**config.mk**
```make
export PLATFORM = asap7
export DESIGN_NAME = frame_pixel_streamer
export DESIGN_NICKNAME = d
export VERILOG_FILES = /design/src/rtl/frame_pixel_streamer.sv
export SDC_FILE = /design/constraint.sdc
export NUM_CORES = 1
export LEC_CHECK = 0
export BUFFER_PORTS_ARGS = -buffer_cell BUFx2_ASAP7_75t_R
export CAP_MARGIN = 20
export CORE_ASPECT_RATIO = 0.9
export CORE_MARGIN = 1.5
export CORE_UTILIZATION = 55
export CORNER = BC
export DETAILED_ROUTE_END_ITERATION = 7
export GPL_TIMING_DRIVEN = 0
export PLACE_DENSITY = 0.76
export SLEW_MARGIN = 10
export SYNTH_ARGS = -nofsm -noshare
export SYNTH_HDL_FRONTEND = slang
export SYNTH_SLANG_ARGS = --single-unit
```
**constraint.sdc**
```tcl
# times in ps, capacitances in fF
create_clock -name clk -period 290 [get_ports clk]
set_clock_uncertainty 20 [all_clocks]
set_input_delay 29 -clock clk [delete_from_list [all_inputs] [get_ports clk]]
set_output_delay 29 -clock clk [all_outputs]
set_load 2 [all_outputs]
```
**src/rtl/frame_pixel_streamer.sv**
```systemverilog
// frame_pixel_streamer: reads one IMG_H x IMG_W frame row-major from a
// synchronous-read frame memory and emits it as a tagged valid/ready pixel
// stream. A 2-entry output FIFO absorbs the 1-cycle memory latency and any
// downstream backpressure.
// Optional feature macro: PIX_SIDEBAND_EN adds out_sof/out_eol/out_eof.
module frame_pixel_streamer #(
    parameter int IMG_H  = 28,
    parameter int IMG_W  = 28,
    parameter int DATA_W = 8,
    parameter int ADDR_W = $clog2(IMG_H*IMG_W)
) (
    input  logic                      clk,
    input  logic                      rst,
    input  logic                      start,
    output logic                      busy,
    output logic                      done,
    output logic                      mem_rd_en,
    output logic [ADDR_W-1:0]         mem_rd_addr,
    input  logic [DATA_W-1:0]         mem_rd_data,
    output logic [DATA_W-1:0]         out_pixel,
    output logic                      out_valid,
    input  logic                      out_ready,
    output logic [$clog2(IMG_W)-1:0]  out_x,
    output logic [$clog2(IMG_H)-1:0]  out_y
`ifdef PIX_SIDEBAND_EN
    ,
    output logic                      out_sof,
    output logic                      out_eol,
    output logic                      out_eof
`endif
);

    localparam int XW = $clog2(IMG_W);
    localparam int YW = $clog2(IMG_H);
    localparam logic [XW-1:0]     X_LAST = XW'(IMG_W - 1);
    localparam logic [YW-1:0]     Y_LAST = YW'(IMG_H - 1);
    localparam logic [ADDR_W-1:0] A_LAST = ADDR_W'(IMG_H*IMG_W - 1);

    typedef enum logic [1:0] {S_IDLE, S_RUN, S_DRAIN, S_DONE} state_t;

    state_t state;

    // read-side counters (position of the next read)
    logic [XW-1:0] rx;
    logic [YW-1:0] ry;

    // read in flight: data arrives on mem_rd_data this cycle
    logic          pend;
    logic [XW-1:0] pend_x;
    logic [YW-1:0] pend_y;

    // FIFO second entry; the head lives directly in the out_* registers
    logic              tail_valid;
    logic [DATA_W-1:0] tail_pixel;
    logic [XW-1:0]     tail_x;
    logic [YW-1:0]     tail_y;

    logic       pop;
    logic       last_read;
    logic       last_pop;
    logic [1:0] occ_next;
    logic       head_from_tail;
    logic       head_from_in;
    logic       tail_from_in;

    assign pop       = out_valid && out_ready;
    assign last_read = mem_rd_en && (mem_rd_addr == A_LAST);
    assign last_pop  = pop && (out_x == X_LAST) && (out_y == Y_LAST);

    // Occupancy after this edge counting the in-flight word and this cycle's
    // pop; a new read is only issued if it will find a free slot. Reading the
    // pop here keeps 1 pixel/clk; the path is ready->rd_en, never ->valid.
    always_comb begin
        occ_next  = 2'(out_valid) + 2'(tail_valid) + 2'(pend) - 2'(pop);
        mem_rd_en = (state == S_RUN) && (occ_next < 2'd2);
    end

    // FIFO steering: where the in-flight word lands and whether the head refills
    always_comb begin
        head_from_tail = pop && tail_valid;
        head_from_in   = pend && (pop ? !tail_valid : !out_valid);
        tail_from_in   = pend && !head_from_in;
    end

    // Control FSM with registered busy/done
    always_ff @(posedge clk or posedge rst) begin
        if (rst) begin
            state <= S_IDLE;
            busy  <= 1'b0;
            done  <= 1'b0;
        end else begin
            case (state)
                S_IDLE: begin
                    done <= 1'b0;
                    if (start) begin
                        state <= S_RUN;
                        busy  <= 1'b1;
                    end
                end
                S_RUN: begin
                    if (last_read) state <= S_DRAIN;
                end
                S_DRAIN: begin
                    if (last_pop) begin
                        state <= S_DONE;
                        busy  <= 1'b0;
                        done  <= 1'b1;
                    end
                end
                default: begin
                    state <= S_IDLE;
                    done  <= 1'b0;
                end
            endcase
        end
    end

    // Read address generator; increments only, wraps to 0 after the last read
    always_ff @(posedge clk or posedge rst) begin
        if (rst) begin
            rx          <= '0;
            ry          <= '0;
            mem_rd_addr <= '0;
        end else if (mem_rd_en) begin
            if (last_read) begin
                rx          <= '0;
                ry          <= '0;
                mem_rd_addr <= '0;
            end else begin
                mem_rd_addr <= mem_rd_addr + 1'b1;
                if (rx == X_LAST) begin
                    rx <= '0;
                    ry <= ry + 1'b1;
                end else begin
                    rx <= rx + 1'b1;
                end
            end
        end
    end

    // Track the in-flight read and its tag
    always_ff @(posedge clk or posedge rst) begin
        if (rst) begin
            pend   <= 1'b0;
            pend_x <= '0;
            pend_y <= '0;
        end else begin
            pend <= mem_rd_en;
            if (mem_rd_en) begin
                pend_x <= rx;
                pend_y <= ry;
            end
        end
    end

    // FIFO occupancy flags
    always_ff @(posedge clk or posedge rst) begin
        if (rst) begin
            out_valid  <= 1'b0;
            tail_valid <= 1'b0;
        end else begin
            if (head_from_tail || head_from_in) out_valid <= 1'b1;
            else if (pop)                       out_valid <= 1'b0;
            if (tail_from_in)                   tail_valid <= 1'b1;
            else if (head_from_tail)            tail_valid <= 1'b0;
        end
    end

    // FIFO payload; head only changes on refill, so it holds while stalled
    always_ff @(posedge clk or posedge rst) begin
        if (rst) begin
            out_pixel  <= '0;
            out_x      <= '0;
            out_y      <= '0;
            tail_pixel <= '0;
            tail_x     <= '0;
            tail_y     <= '0;
        end else begin
            if (head_from_tail) begin
                out_pixel <= tail_pixel;
                out_x     <= tail_x;
                out_y     <= tail_y;
            end else if (head_from_in) begin
                out_pixel <= mem_rd_data;
                out_x     <= pend_x;
                out_y     <= pend_y;
            end
            if (tail_from_in) begin
                tail_pixel <= mem_rd_data;
                tail_x     <= pend_x;
                tail_y     <= pend_y;
            end
        end
    end

`ifdef PIX_SIDEBAND_EN
    // {sof, eol, eof} for the in-flight word, carried alongside the payload
    logic [2:0] in_sb;
    logic [2:0] tail_sb;

    assign in_sb = {(pend_x == '0) && (pend_y == '0),
                    (pend_x == X_LAST),
                    (pend_x == X_LAST) && (pend_y == Y_LAST)};

    // Sideband follows exactly the same FIFO steering as the payload
    always_ff @(posedge clk or posedge rst) begin
        if (rst) begin
            {out_sof, out_eol, out_eof} <= 3'b000;
            tail_sb                     <= 3'b000;
        end else begin
            if (head_from_tail)    {out_sof, out_eol, out_eof} <= tail_sb;
            else if (head_from_in) {out_sof, out_eol, out_eof} <= in_sb;
            if (tail_from_in)      tail_sb <= in_sb;
        end
    end
`endif

endmodule

```
Word level (Yosys, flattened, before mapping):

Cells that the tools add are included.

* input bits: 12
* bits in registers: 73
* logic and storage cells: 81

* reduce and logical (&&, ||, !) cells: 22
* add/sub/neg operators: 6
* equality and inequality tests: 9
* multiplexer cells: 25
* magnitude comparators: 1
* bitwise gates (word level): 1

Operator list (count)
* 5-bit two-way mux: 8
* 8-bit two-way mux: 2
* 5-bit == test (second input constant): 3
* 10-bit by 1-bit adder with 10-bit output (second input constant): 1
* 5-bit by 1-bit adder with 5-bit output (second input constant): 2
* 10-bit == test (second input constant): 1
* 10-bit two-way mux: 1
* 2-bit nonzero test: 5
* 1-bit logical AND: 8
* 1-bit two-way mux: 8
* 2-bit two-way mux: 3
* 2-bit != test (second input constant): 3
* 2-bit case mux with 3 select lines: 1
* 3-bit AND reduction: 2
* 1-bit case mux with 2 select lines: 2
* 2-bit AND reduction: 2
* 1-bit zero test: 3
* 1-bit by 1-bit adder with 2-bit output: 1
* 2-bit by 1-bit adder with 2-bit output: 1
* 2-bit by 1-bit == test with 1-bit output (second input constant): 1
* 2-bit == test (second input constant): 1
* 2-bit zero test: 1
* 2-bit < comparator (second input constant): 1
* 2-bit by 1-bit subtractor with 2-bit output: 1
* 2 further kinds: 2

Logic depth before layout (Yosys ltp):

Gate-level depths: netlist of run 1.

* depth in word-level cells: 8
* gate-level depth with buffers: 7
* gate-level depth less buffers: 5

Worst setup path after synthesis of run 1:

OpenSTA, ideal clock, no wires.

* kind: flip-flop to flip-flop
* start point: register mem_rd_addr[0]
* end point: register rx[2]
* slack: 76.8 ps
* arrival time: 187.2 ps
* stages on the path, launching flop included: 6
* path through: DFFASRHQNx1 OR4x1 OR5x1 BUFx6f AO21x2 OA211x2

* word-level cells in the longest chain between the ends: 3

Ends and longest elaborated chain
* start, declared: RTL line 18 `output logic [ADDR_W-1:0] mem_rd_addr,`
* start signal, assigned: RTL line 130 `mem_rd_addr <= mem_rd_addr + 1'b1;`
* 10-bit == test: RTL line 67 `assign last_read = mem_rd_en && (mem_rd_addr == A_LAST);`
* 1-bit logical AND: RTL line 67
* 5-bit two-way mux: RTL line 125 `if (last_read) begin`
* end signal, assigned: RTL line 135 `rx <= rx + 1'b1;`
* end, declared: RTL line 44 `logic [XW-1:0] rx;`

No other way between the ends.
A chain may end at the register's enable or synchronous reset.

Worst setup path after layout of run 1:

* start point: register out_valid
* end point: output port mem_rd_en

* word-level cells in the longest chain between the ends: 5
* elaborated cells on any way between the ends: 6
* those cells by class: add/sub: 3; order compare: 1; reduce/logical: 2

Ends and longest elaborated chain
* start, declared: RTL line 21 `output logic out_valid,`
* start signal, assigned: RTL line 159 `out_valid <= 1'b0;`
* start signal, assigned: RTL line 162 `if (head_from_tail || head_from_in) out_valid <= 1'b1;`
* start signal, assigned: RTL line 163 `else if (pop) out_valid <= 1'b0;`
* 1-bit by 1-bit adder with 2-bit output: RTL line 74 `occ_next = 2'(out_valid) + 2'(tail_valid) + 2'(pend) - 2'(pop);`
* 2-bit by 1-bit adder with 2-bit output: RTL line 74
* 2-bit by 1-bit subtractor with 2-bit output (*): RTL line 74
* 2-bit < comparator (*): RTL line 75 `mem_rd_en = (state == S_RUN) && (occ_next < 2'd2);`
* 1-bit logical AND (*): RTL line 75
* end, declared: RTL line 17 `output logic mem_rd_en,`

Every way passes the cells marked *; elsewhere a longest branch is shown, timed or not.

==> results.json, run 1 <==
{
  "crit_arrival_ps": 233,
  "finalSetupTns_ps": 0,
  "slew_headroom_pct": 83.8,
  "slowest_stage": "DFFASRHQNx1",
  "ir_drop_mv": 11.0,
  "slowest_delay_ps": 62,
  "fin_util_pct": 70.2,
  "worst-path-buf-inv": 3,
  "ys_ff_latch": 73,
  "start_util_pct": 56.9,
  "antenna_cells": 0,
  "synth.distinct_cells": 32,
  "grt_max_degree": 33,
  "die_w_um": 13.5,
  "hold_viol_final": 0,
  "netlist_area_um2": 54.7,
  "hold_ws_ps": 2.85,
  "firstDrtPassIters": 3,
  "synth_top_area_share_pct": 50.6,
  "grt_pass1_vias": 3821,
  "place_congestion": 0.523,
  "cts_sinks": 73,
  "wl_m2_um": 401,
  "clk_latency_ps": 47,
  "area_growth_pct": 23.4,
  "drive_above_1_share_pct": 35.6,
  "synth_area_per_cell_um2": 0.148,
  "pwr-share-clk_pct": 10.8,
  "dieHeight_um": 12.5,
  "cts_tree": "built",
  "rsz0062_at_grt": "false",
  "vias": 4002,
  "internal_power_mw": 1.31,
  "crit_type": "reg -> out",
  "status": "finished, final reports clean",
  "hold_path.class": "in -> reg",
  "crit_fanout": 11,
  "synth_top_area_cell": "DFFASRHQNx1",
  "cellLeakagePower_nw": 33.2,
  "required_ps": 241,
  "cp-end-kind": "primary output",
  "m3_length_um": 574,
  "fp.coreArea_um2": 96.2,
  "wire_per_inst_um": 1.84,
  "vias_per_cell": 6.65,
  "power.share.combinational_pct": 51.7,
  "switching_power_mw": 0.909,
  "numPortBuffers": 42,
  "postCtsSetupBuffers": 0,
  "setup_viol": 0,
  "cts_resized": 0,
  "worstSetupStartpointType": "flop",
  "hpwlAfterDp_um": 814,
  "cap_viol_max_count": 0,
  "finalWirelength_mm": 1.11,
  "max-clock-path-buffers": 2,
  "row_count": 34,
  "fin_crit_sh_pct": 97.1,
  "wl_m4_um": 96,
  "yosys_warnings": 1,
  "fillers": 518,
  "synthCells": 369,
  "grt_pass1_wl_mm": 1.83,
  "grt-ovfl-total": 0,
  "powerDensity_nw_per_um2": 32800,
  "dr.first_iter.drc_count": 101,
  "synth_area_leaders": "DFFASRHQNx1 (51%), AOI21x1 (7.5%), INVx1 (4.4%)",
  "clk_pin_slew_ps": 28,
  "critPathTopFamily": "flip-flops",
  "min_period_ps": 282,
  "cts-root-buf": "BUFx2",
  "sw_frac_of_total_pct": 41.0,
  "io_pins": 44,
  "grt_use_total_pct": 8.40,
  "final_net_count": 541,
  "ys_seq_area_share_pct": 50.6,
  "p_seq_share_pct": 37.5,
  "max_freq_mhz": 3550,
  "dieArea_um2": 168,
  "ant_nets": 0,
  "worstMarginPinSlew_ps": 51.7,
  "drc": 0,
  "timing_max_transition_violations_final": 0,
  "cp_cell_sequence": "OAI22x1 > AO211x2 > INVx1 > BUFx6f > BUFx2",
  "cts-buffers-inserted": 9,
  "htreeDepth": 3
}
through the flow:
stage	std cells	cell area, µm²	setup WS, ps	total power, mW
after floorplan	441	57.9	76.8	1.73
final	602	67.5	8.41	2.21
after detailed placement	553	63.6	61.9	1.95
after CTS	601	67.4	7.58	2.22
after global placement	551	62.9	62.6	1.93
after global routing	602	67.5	1.05	2.29
final timing paths:
| path | start | endpoint | slack (ps) | cells past startpoint |
|---|---|---|---|---|
| min in group asynchronous | rst | rx[3] | 13 | 6 |
| max in group asynchronous | rst | tail_y[2] | 208 | 6 |
| worst min register to register | tail_y[4] | tail_y[4] | 19 | 1 |
| worst max-delay path | out_valid | mem_rd_en | 8 | 5 |
| worst max register to register | tail_valid | tail_pixel[1] | 55 | 7 |
| worst min-delay path | out_ready | tail_valid | 3 | 4 |
cells by family after synthesis:
| family | share of synthesized area [%] |
|---|---|
| and+or+nand+nor | 19.7 |
| buffers and inverters | 7.46 |
| AOI/OAI and AO/OA | 20.4 |
| other | 0.0799 |
| xor gates and xnor gates | 1.78 |
| DFF | 50.6 |
layout by cell type, fill, tap and decap left out, drive strengths merged, types with 15 or more instances in the layout:
cell type / n
NAND2: 20
INV: 59
TIEHI: 73
OA21: 18
BUF: 108
DFFASRHQN: 73
AOI21: 35
OR4: 15
AND2: 27
AO21: 23
sequential cells by signal, indices dropped and copies added (netlist names):
| name | flops |
|---|---|
| tail_y | 5 |
| pend_y | 5 |
| rx | 5 |
| pend_x | 5 |
| busy | 1 |
| tail_pixel | 8 |
| tail_x | 5 |
| out_pixel | 8 |
| out_valid | 1 |
| tail_valid | 1 |
| state | 2 |
| out_x | 5 |
| ry | 5 |
| out_y | 5 |
| pend | 1 |
| mem_rd_addr | 10 |
| done | 1 |
power by group through the flow:
stage / Sequential [mW] / Clock, mW / Combinational (mW)
2_1_floorplan: 0.814 / 0 / 0.918
3_3_place_gp: 0.841 / 0 / 1.08
3_5_place_dp: 0.841 / 0 / 1.11
4_1_cts: 0.829 / 0.241 / 1.15
5_1_grt: 0.841 / 0.253 / 1.20
6_report: 0.829 / 0.239 / 1.15
Yosys cell counts:
library cell,instances
BUFx3,2
OR2x2,3
NAND2x1,20
XNOR2x2,5
OR4x1,13
OR3x4,2
AOI21x1,35
OR2x4,3
TIEHIx1,1
AND4x1,12
OAI22x1,2
AO21x1,22
OA21x2,18
BUFx6f,3
OR4x2,2
AND3x1,5
AO21x2,1
OA211x2,14
AO211x2,1
AND2x2,27
AO31x2,1
AND5x1,4
BUFx2,13
INVx1,55
DFFASRHQNx1,73
BUFx4f,1
OR5x1,4
OAI21x1,5
OR3x1,8
XNOR2x1,1
NOR2x1,11
AO32x1,2
per-layer routing:
layer  GRT usage, %  vias to the layer above  part of all wire (%)
M1                -                     1497                     -
M7                0                        -                     0
M4             2.22                       34                   8.7
M3             17.8                      279                    52
M6                0                        0                     0
M5             2.30                        0                   3.0
M2             18.6                     2192                    36
final cells by class:
type,instances,area (µm²),share of cell area [%]
Buffer,19,1.68,2.48
Clock buffer,12,1.24,1.84
Clock inverter,4,0.292,0.432
Inverter,55,2.42,3.58
Multi-Input combinational cell,221,22.9,34.0
Sequential cell,73,27.7,41.0
Tap cell,68,1.98,2.94
Tie cell,73,3.19,4.73
Timing Repair Buffer,77,6.11,9.05
worst min-delay path: cells and delay by family:
kind / cells / cell delay [ps]
AO/OA/AOI/OAI: 1 / 18
buffers and inverters: 2 / 25
AND/OR/NAND/NOR: 1 / 11
timing repair:
action	4_1_cts	5_1_grt
setup endpoints to repair	0	1
hold buffers	32	1
hold endpoints to repair	43	1
No activity file was read; power rests on OpenSTA's default activity.
==> inputs of run 2 (changes only) <==
Settings changed: CELL_PAD_IN_SITES_DETAIL_PLACEMENT set to 1, CELL_PAD_IN_SITES_GLOBAL_PLACEMENT set to 1, CORE_UTILIZATION 55 to 48, PLACE_DENSITY 0.76 to 0.8.
==> run 2 against run 1 <==
Effect of this change: clock-buffer cell count rose by 1; power is 1.7% higher; first-iteration DRC count rose by 13%; die area up 11%; critical path depth stayed put; register-to-register slack got worse by 3 ps; via count grew 0.15%; maximum frequency increased by 0.19%; hold slack worse by 0.98 ps; clock power grew 17%; combinational power barely moved.
==> results.json, run 2 (same netlist as run 1, synthesis figures left out) <==
{
  "status": "finished, final reports clean",
  "cp_cell_sequence": "OAI22x1 > AO211x2 > INVx1 > BUFx6f > BUFx2",
  "hold_viol_final": 0,
  "hold_ws_ps": 1.87,
  "place_congestion": 0.508,
  "rsz0062_at_grt": "false",
  "crit_fanout": 11,
  "power.share.combinational_pct": 50.7,
  "finalWirelength_mm": 1.21,
  "total_power_mw": 2.25,
  "required_ps": 241,
  "numPortBuffers": 42,
  "wire_per_inst_um": 2.00,
  "whs_endpoint": "tail_pixel[4]",
  "final_net_count": 538,
  "htreeDepth": 3,
  "whs_path_depth": 4,
  "top_regs": "mem_rd_addr (10), out_pixel (8), tail_pixel (8)",
  "fp.coreArea_um2": 112,
  "worstMarginPinSlew_ps": 125,
  "vias_per_cell": 6.62,
  "row_count": 37,
  "p_seq_share_pct": 37.0,
  "crit_type": "reg -> out",
  "fin_crit_sh_pct": 96.9,
  "largest_register_ffs": 10,
  "cts-buffers-inserted": 9,
  "finalSetupTns_ps": 0,
  "die_w_um": 14.3,
  "max_freq_mhz": 3560,
  "worstSetupStartpointType": "flop",
  "setup_viol": 0,
  "firstDrtPassIters": 3,
  "max-clock-path-buffers": 2,
  "start_util_pct": 48.8,
  "rr_endpoint": "tail_pixel[1]",
  "min_period_ps": 281,
  "slew_headroom_pct": 60.9,
  "timing_max_transition_violations_final": 0,
  "hold_path.class": "in -> reg",
  "regMostFlops": "mem_rd_addr",
  "ant_nets": 0,
  "grt_max_degree": 40,
  "final_common_cell": "BUFx2",
  "slowest_delay_ps": 59,
  "rr_startpoint": "tail_valid",
  "grt_use_total_pct": 8.13,
  "sw_frac_of_total_pct": 40.6,
  "drc": 0,
  "area_growth_pct": 23.4,
  "drive_above_1_share_pct": 35.2,
  "cts_tree": "built",
  "ir_drop_mv": 13.5,
  "grt_pass1_wl_mm": 1.99,
  "layout_common_cells": "BUFx2 (87), DFFASRHQNx1 (73), TIEHIx1 (73), INVx1 (54), AOI21x1 (35)",
  "cts_resized": 0,
  "internal_power_mw": 1.34,
  "antenna_cells": 0,
  "dieArea_um2": 187,
  "cts-root-buf": "BUFx4",
  "grt_pass1_vias": 3898,
  "vias": 4008,
  "crit_arrival_ps": 232,
  "cp-end-kind": "primary output",
  "powerDensity_nw_per_um2": 33400,
  "switching_power_mw": 0.914,
  "dr.first_iter.drc_count": 114,
  "hpwlAfterDp_um": 875,
  "cellLeakagePower_nw": 33.1,
  "clk_latency_ps": 47,
  "cts_sinks": 73,
  "cap_viol_max_count": 0,
  "pwr-share-clk_pct": 12.4,
  "io_pins": 44,
  "dieHeight_um": 13.1,
  "clk_pin_slew_ps": 18,
  "r2r_cells": 7,
  "ff2ff_setup_slack_ps": 51,
  "hold_start": "mem_rd_data[4]",
  "slowest_stage": "DFFASRHQNx1",
  "grt-ovfl-total": 0
}
[run 2: layer usage]
metal  GRT usage, %  up-vias  routed length [µm]
M5             2.68        0                  33
M2             18.4     2311                 479
M6                0        0                   0
M3             16.9      176                 624
M1                -     1491                   -
M7                0        -                   0
M4             1.53       30                  74
[run 2: power groups by stage]
stage | logic [mW] | clock network, mW | registers (mW)
3_3_place_gp | 1.09 | 0 | 0.843
6_report | 1.14 | 0.279 | 0.833
4_1_cts | 1.15 | 0.280 | 0.833
3_5_place_dp | 1.11 | 0 | 0.844
2_1_floorplan | 0.918 | 0 | 0.814
5_1_grt | 1.20 | 0.292 | 0.845
[run 2: final cells by class]
class,instances,area [µm²]
tap,74,2.16
timing repair buffer,74,5.64
fill,852,44.7
clock inverter,3,0.262
multi-input combinational,221,22.9
clock buffer,13,1.57
inverter,55,2.42
sequential,73,27.7
buffer,19,1.68
tie,73,3.19
[run 2: worst max path at each step]
stage | startpoint | end | depth (start not counted)
after CTS | tail_valid | mem_rd_en | 5
after floorplan | mem_rd_addr[0] | rx[2] | 5
after detailed placement | mem_rd_addr[0] | rx[3] | 5
final | tail_valid | mem_rd_en | 5
after global placement | rst | mem_rd_addr[4] | 2
after global routing | tail_valid | mem_rd_en | 5
[run 2: what timing repair did]
action,4_1_cts,5_1_grt
endpoints found under the hold margin,54,2
setup endpoints to repair,0,0
setup buffers,0,0
hold buffers,29,2
[run 2: stage by stage]
step | util [%] | std cells | worst slack [ps] | area, µm²
after floorplan | - | 441 | 76.8 | 57.9
after global placement | 56.2 | 557 | 58.8 | 63.1
after detailed placement | 56.5 | 558 | 62.6 | 63.4
after CTS | 60.1 | 603 | 9.59 | 67.4
after global routing | 60.2 | 605 | 0.253 | 67.5
final | 60.2 | 605 | 8.95 | 67.5
[run 2: critical path: cells and delay by family (launching register included)]
kind	cells	cell delay, ps
buffers and inverters	3	62
AOI/OAI and AO/OA	2	61
DFF	1	59
==> inputs of run 3 (changes only) <==
Settings changed: CORE_UTILIZATION 48 to 43, PLACE_DENSITY 0.8 to 0.76.
Clock period 290 ps to 230 ps, I/O delays scaled along.
==> run 3 against run 2 <==
Effect of this change: cell count rose by 2.8%; die area is 9.0% higher; routed wire length down 1.2%; flip-flop and latch count is the same; clock-buffer cell count is the same; worst setup slack worse by 3.5 ps; final area increased by 2.8%; sequential share of layout area shrank 1.1 points; hold slack better by 1.8 ps; clock power up 33%; global-route usage fell by 0.81 points; largest power group unchanged.
==> results.json, run 3 (same netlist as run 1, synthesis figures left out) <==
{
  "fillers": 900,
  "final_common_cell": "BUFx2",
  "cp-end-kind": "primary output",
  "grt-ovfl-total": 0,
  "p_seq_share_pct": 35.2,
  "htreeDepth": 3,
  "status": "finished, final reports clean",
  "min_period_ps": 225,
  "crit_fanout": 3,
  "top_regs": "mem_rd_addr (10), out_pixel (8), tail_pixel (8)",
  "cp-startpoint": "pend",
  "r2r_cells": 7,
  "drc": 0,
  "cts_sinks": 73,
  "cp_cell_sequence": "BUFx6f > OAI22x1 > AO211x2 > INVx3 > BUFx6f > BUFx6f",
  "crit_path_end": "mem_rd_en",
  "required_ps": 187,
  "grt_use_total_pct": 7.32,
  "pwr-share-clk_pct": 12.6,
  "firstDrtPassIters": 4,
  "fp.coreArea_um2": 125,
  "dieArea_um2": 204,
  "finalSetupTns_ps": 0,
  "fin_util_pct": 55.5,
  "grt_pass1_wl_mm": 1.94,
  "ff2ff_setup_slack_ps": 6,
  "largest_register_ffs": 10,
  "internal_power_mw": 1.78,
  "row_count": 39,
  "rr_endpoint": "pend_y[2]",
  "wire_per_inst_um": 1.92,
  "dp_slack_ps": 2.55,
  "worstMarginPinSlew_ps": 66.8,
  "timing_max_transition_violations_final": 0,
  "fin_crit_sh_pct": 97.7,
  "cap_viol_max_count": 0,
  "layout_common_cells": "BUFx2 (83), DFFASRHQNx1 (73), TIEHIx1 (73), INVx1 (53), AOI21x1 (35)",
  "regMostFlops": "mem_rd_addr",
  "antenna_cells": 0,
  "slowest_stage": "DFFASRHQNx1",
  "drive_above_1_share_pct": 37.1,
  "final_net_count": 551,
  "clk_pin_slew_ps": 18,
  "cts_tree": "built",
  "hold_viol_final": 0,
  "fin_ws_ps": 5.40,
  "cts-buffers-inserted": 9,
  "grt_pass1_vias": 3867,
  "setup_viol": 0,
  "vias": 3978,
  "rr_startpoint": "pend",
  "max-clock-path-buffers": 2,
  "dieHeight_um": 13.7,
  "io_pins": 44,
  "worstSetupStartpointType": "flop",
  "ir_drop_mv": 10.2,
  "ant_nets": 0,
  "register_area_um2": 27.7,
  "crit_arrival_ps": 182,
  "sw_frac_of_total_pct": 39.5,
  "slowest_delay_ps": 45,
  "max_freq_mhz": 4450,
  "hpwlAfterDp_um": 854,
  "switching_power_mw": 1.16,
  "rsz0062_at_grt": "true",
  "crit_top_cell": "BUFx6f",
  "start_util_pct": 43.8,
  "cts-root-buf": "BUFx4",
  "vias_per_cell": 6.40,
  "power.share.combinational_pct": 52.2,
  "powerDensity_nw_per_um2": 42300,
  "slew_headroom_pct": 79.1,
  "die_w_um": 14.9,
  "finalWirelength_mm": 1.20,
  "multi_input_area_um2": 23.0,
  "dr.first_iter.drc_count": 104,
  "clk_latency_ps": 48,
  "hold_path.class": "in -> reg",
  "total_power_mw": 2.94,
  "crit_type": "reg -> out",
  "numPortBuffers": 42,
  "cellLeakagePower_nw": 34.8,
  "grt_max_degree": 35,
  "place_congestion": 0.526,
  "hold_ws_ps": 3.71,
  "area_growth_pct": 26.8
}
## run 3: how the worst min path moves through the flow
stage | from | end | slack (ps) | cells after the start
after floorplan | mem_rd_data[0] | tail_pixel[0] | 8 | 1
after global placement | tail_x[4] | tail_x[4] | 18 | 1
after detailed placement | rst | out_y[3] | 18 | 2
after CTS | start | state[0] | 2 | 6
after global routing | start | state[0] | 3 | 6
final | start | state[0] | 4 | 6
## run 3: worst max-delay path, delay by kind of cell, from the launching register on
kind,cells,cell delay (ps)
buf+inv,4,47
flops,1,45
compound gates,2,40
## run 3: layer usage
metal / GRT usage (%) / vias to the layer above / wire length, µm
M4: 1.62 / 40 / 68
M6: 0 / 0 / 0
M2: 16.9 / 2241 / 485
M1: - / 1517 / -
M3: 14.7 / 180 / 610
M7: 0 / - / 0
M5: 2.57 / 0 / 33
## run 3: cell type report
type                            instances  share of cell area, %
Sequential cell                        73                   39.9
Timing Repair Buffer                   89                   10.3
Tie cell                               73                   4.60
Buffer                                 17                   2.42
Inverter                               55                   3.53
Multi-Input combinational cell        221                   33.1
Tap cell                               78                   3.28
Clock buffer                           13                   2.50
Clock inverter                          3                  0.336
## run 3: what timing repair did
action                     in CTS  in global routing
resized for setup               8                  4
hold endpoints to repair       51                  0
setup endpoints to repair       3                 21
hold buffers                   33                  0
pin swaps                       2                  0
setup buffers                   8                  4
gates cloned                    0                  0
## run 3: power by group through the flow
stage	Combinational (mW)	Clock [mW]	Sequential, mW
floorplan	1.16	0	1.03
global placement	1.38	0	1.06
detailed placement	1.40	0	1.06
CTS	1.51	0.375	1.04
global route	1.61	0.388	1.05
finish	1.53	0.370	1.03
## run 3: metrics by stage
| step | cell area, µm² | cells |
|---|---|---|
| after CTS | 69.0 | 619 |
| after global placement | 63.2 | 561 |
| after floorplan | 57.9 | 441 |
| final | 69.4 | 622 |
| after global routing | 69.4 | 622 |
| after detailed placement | 63.8 | 563 |
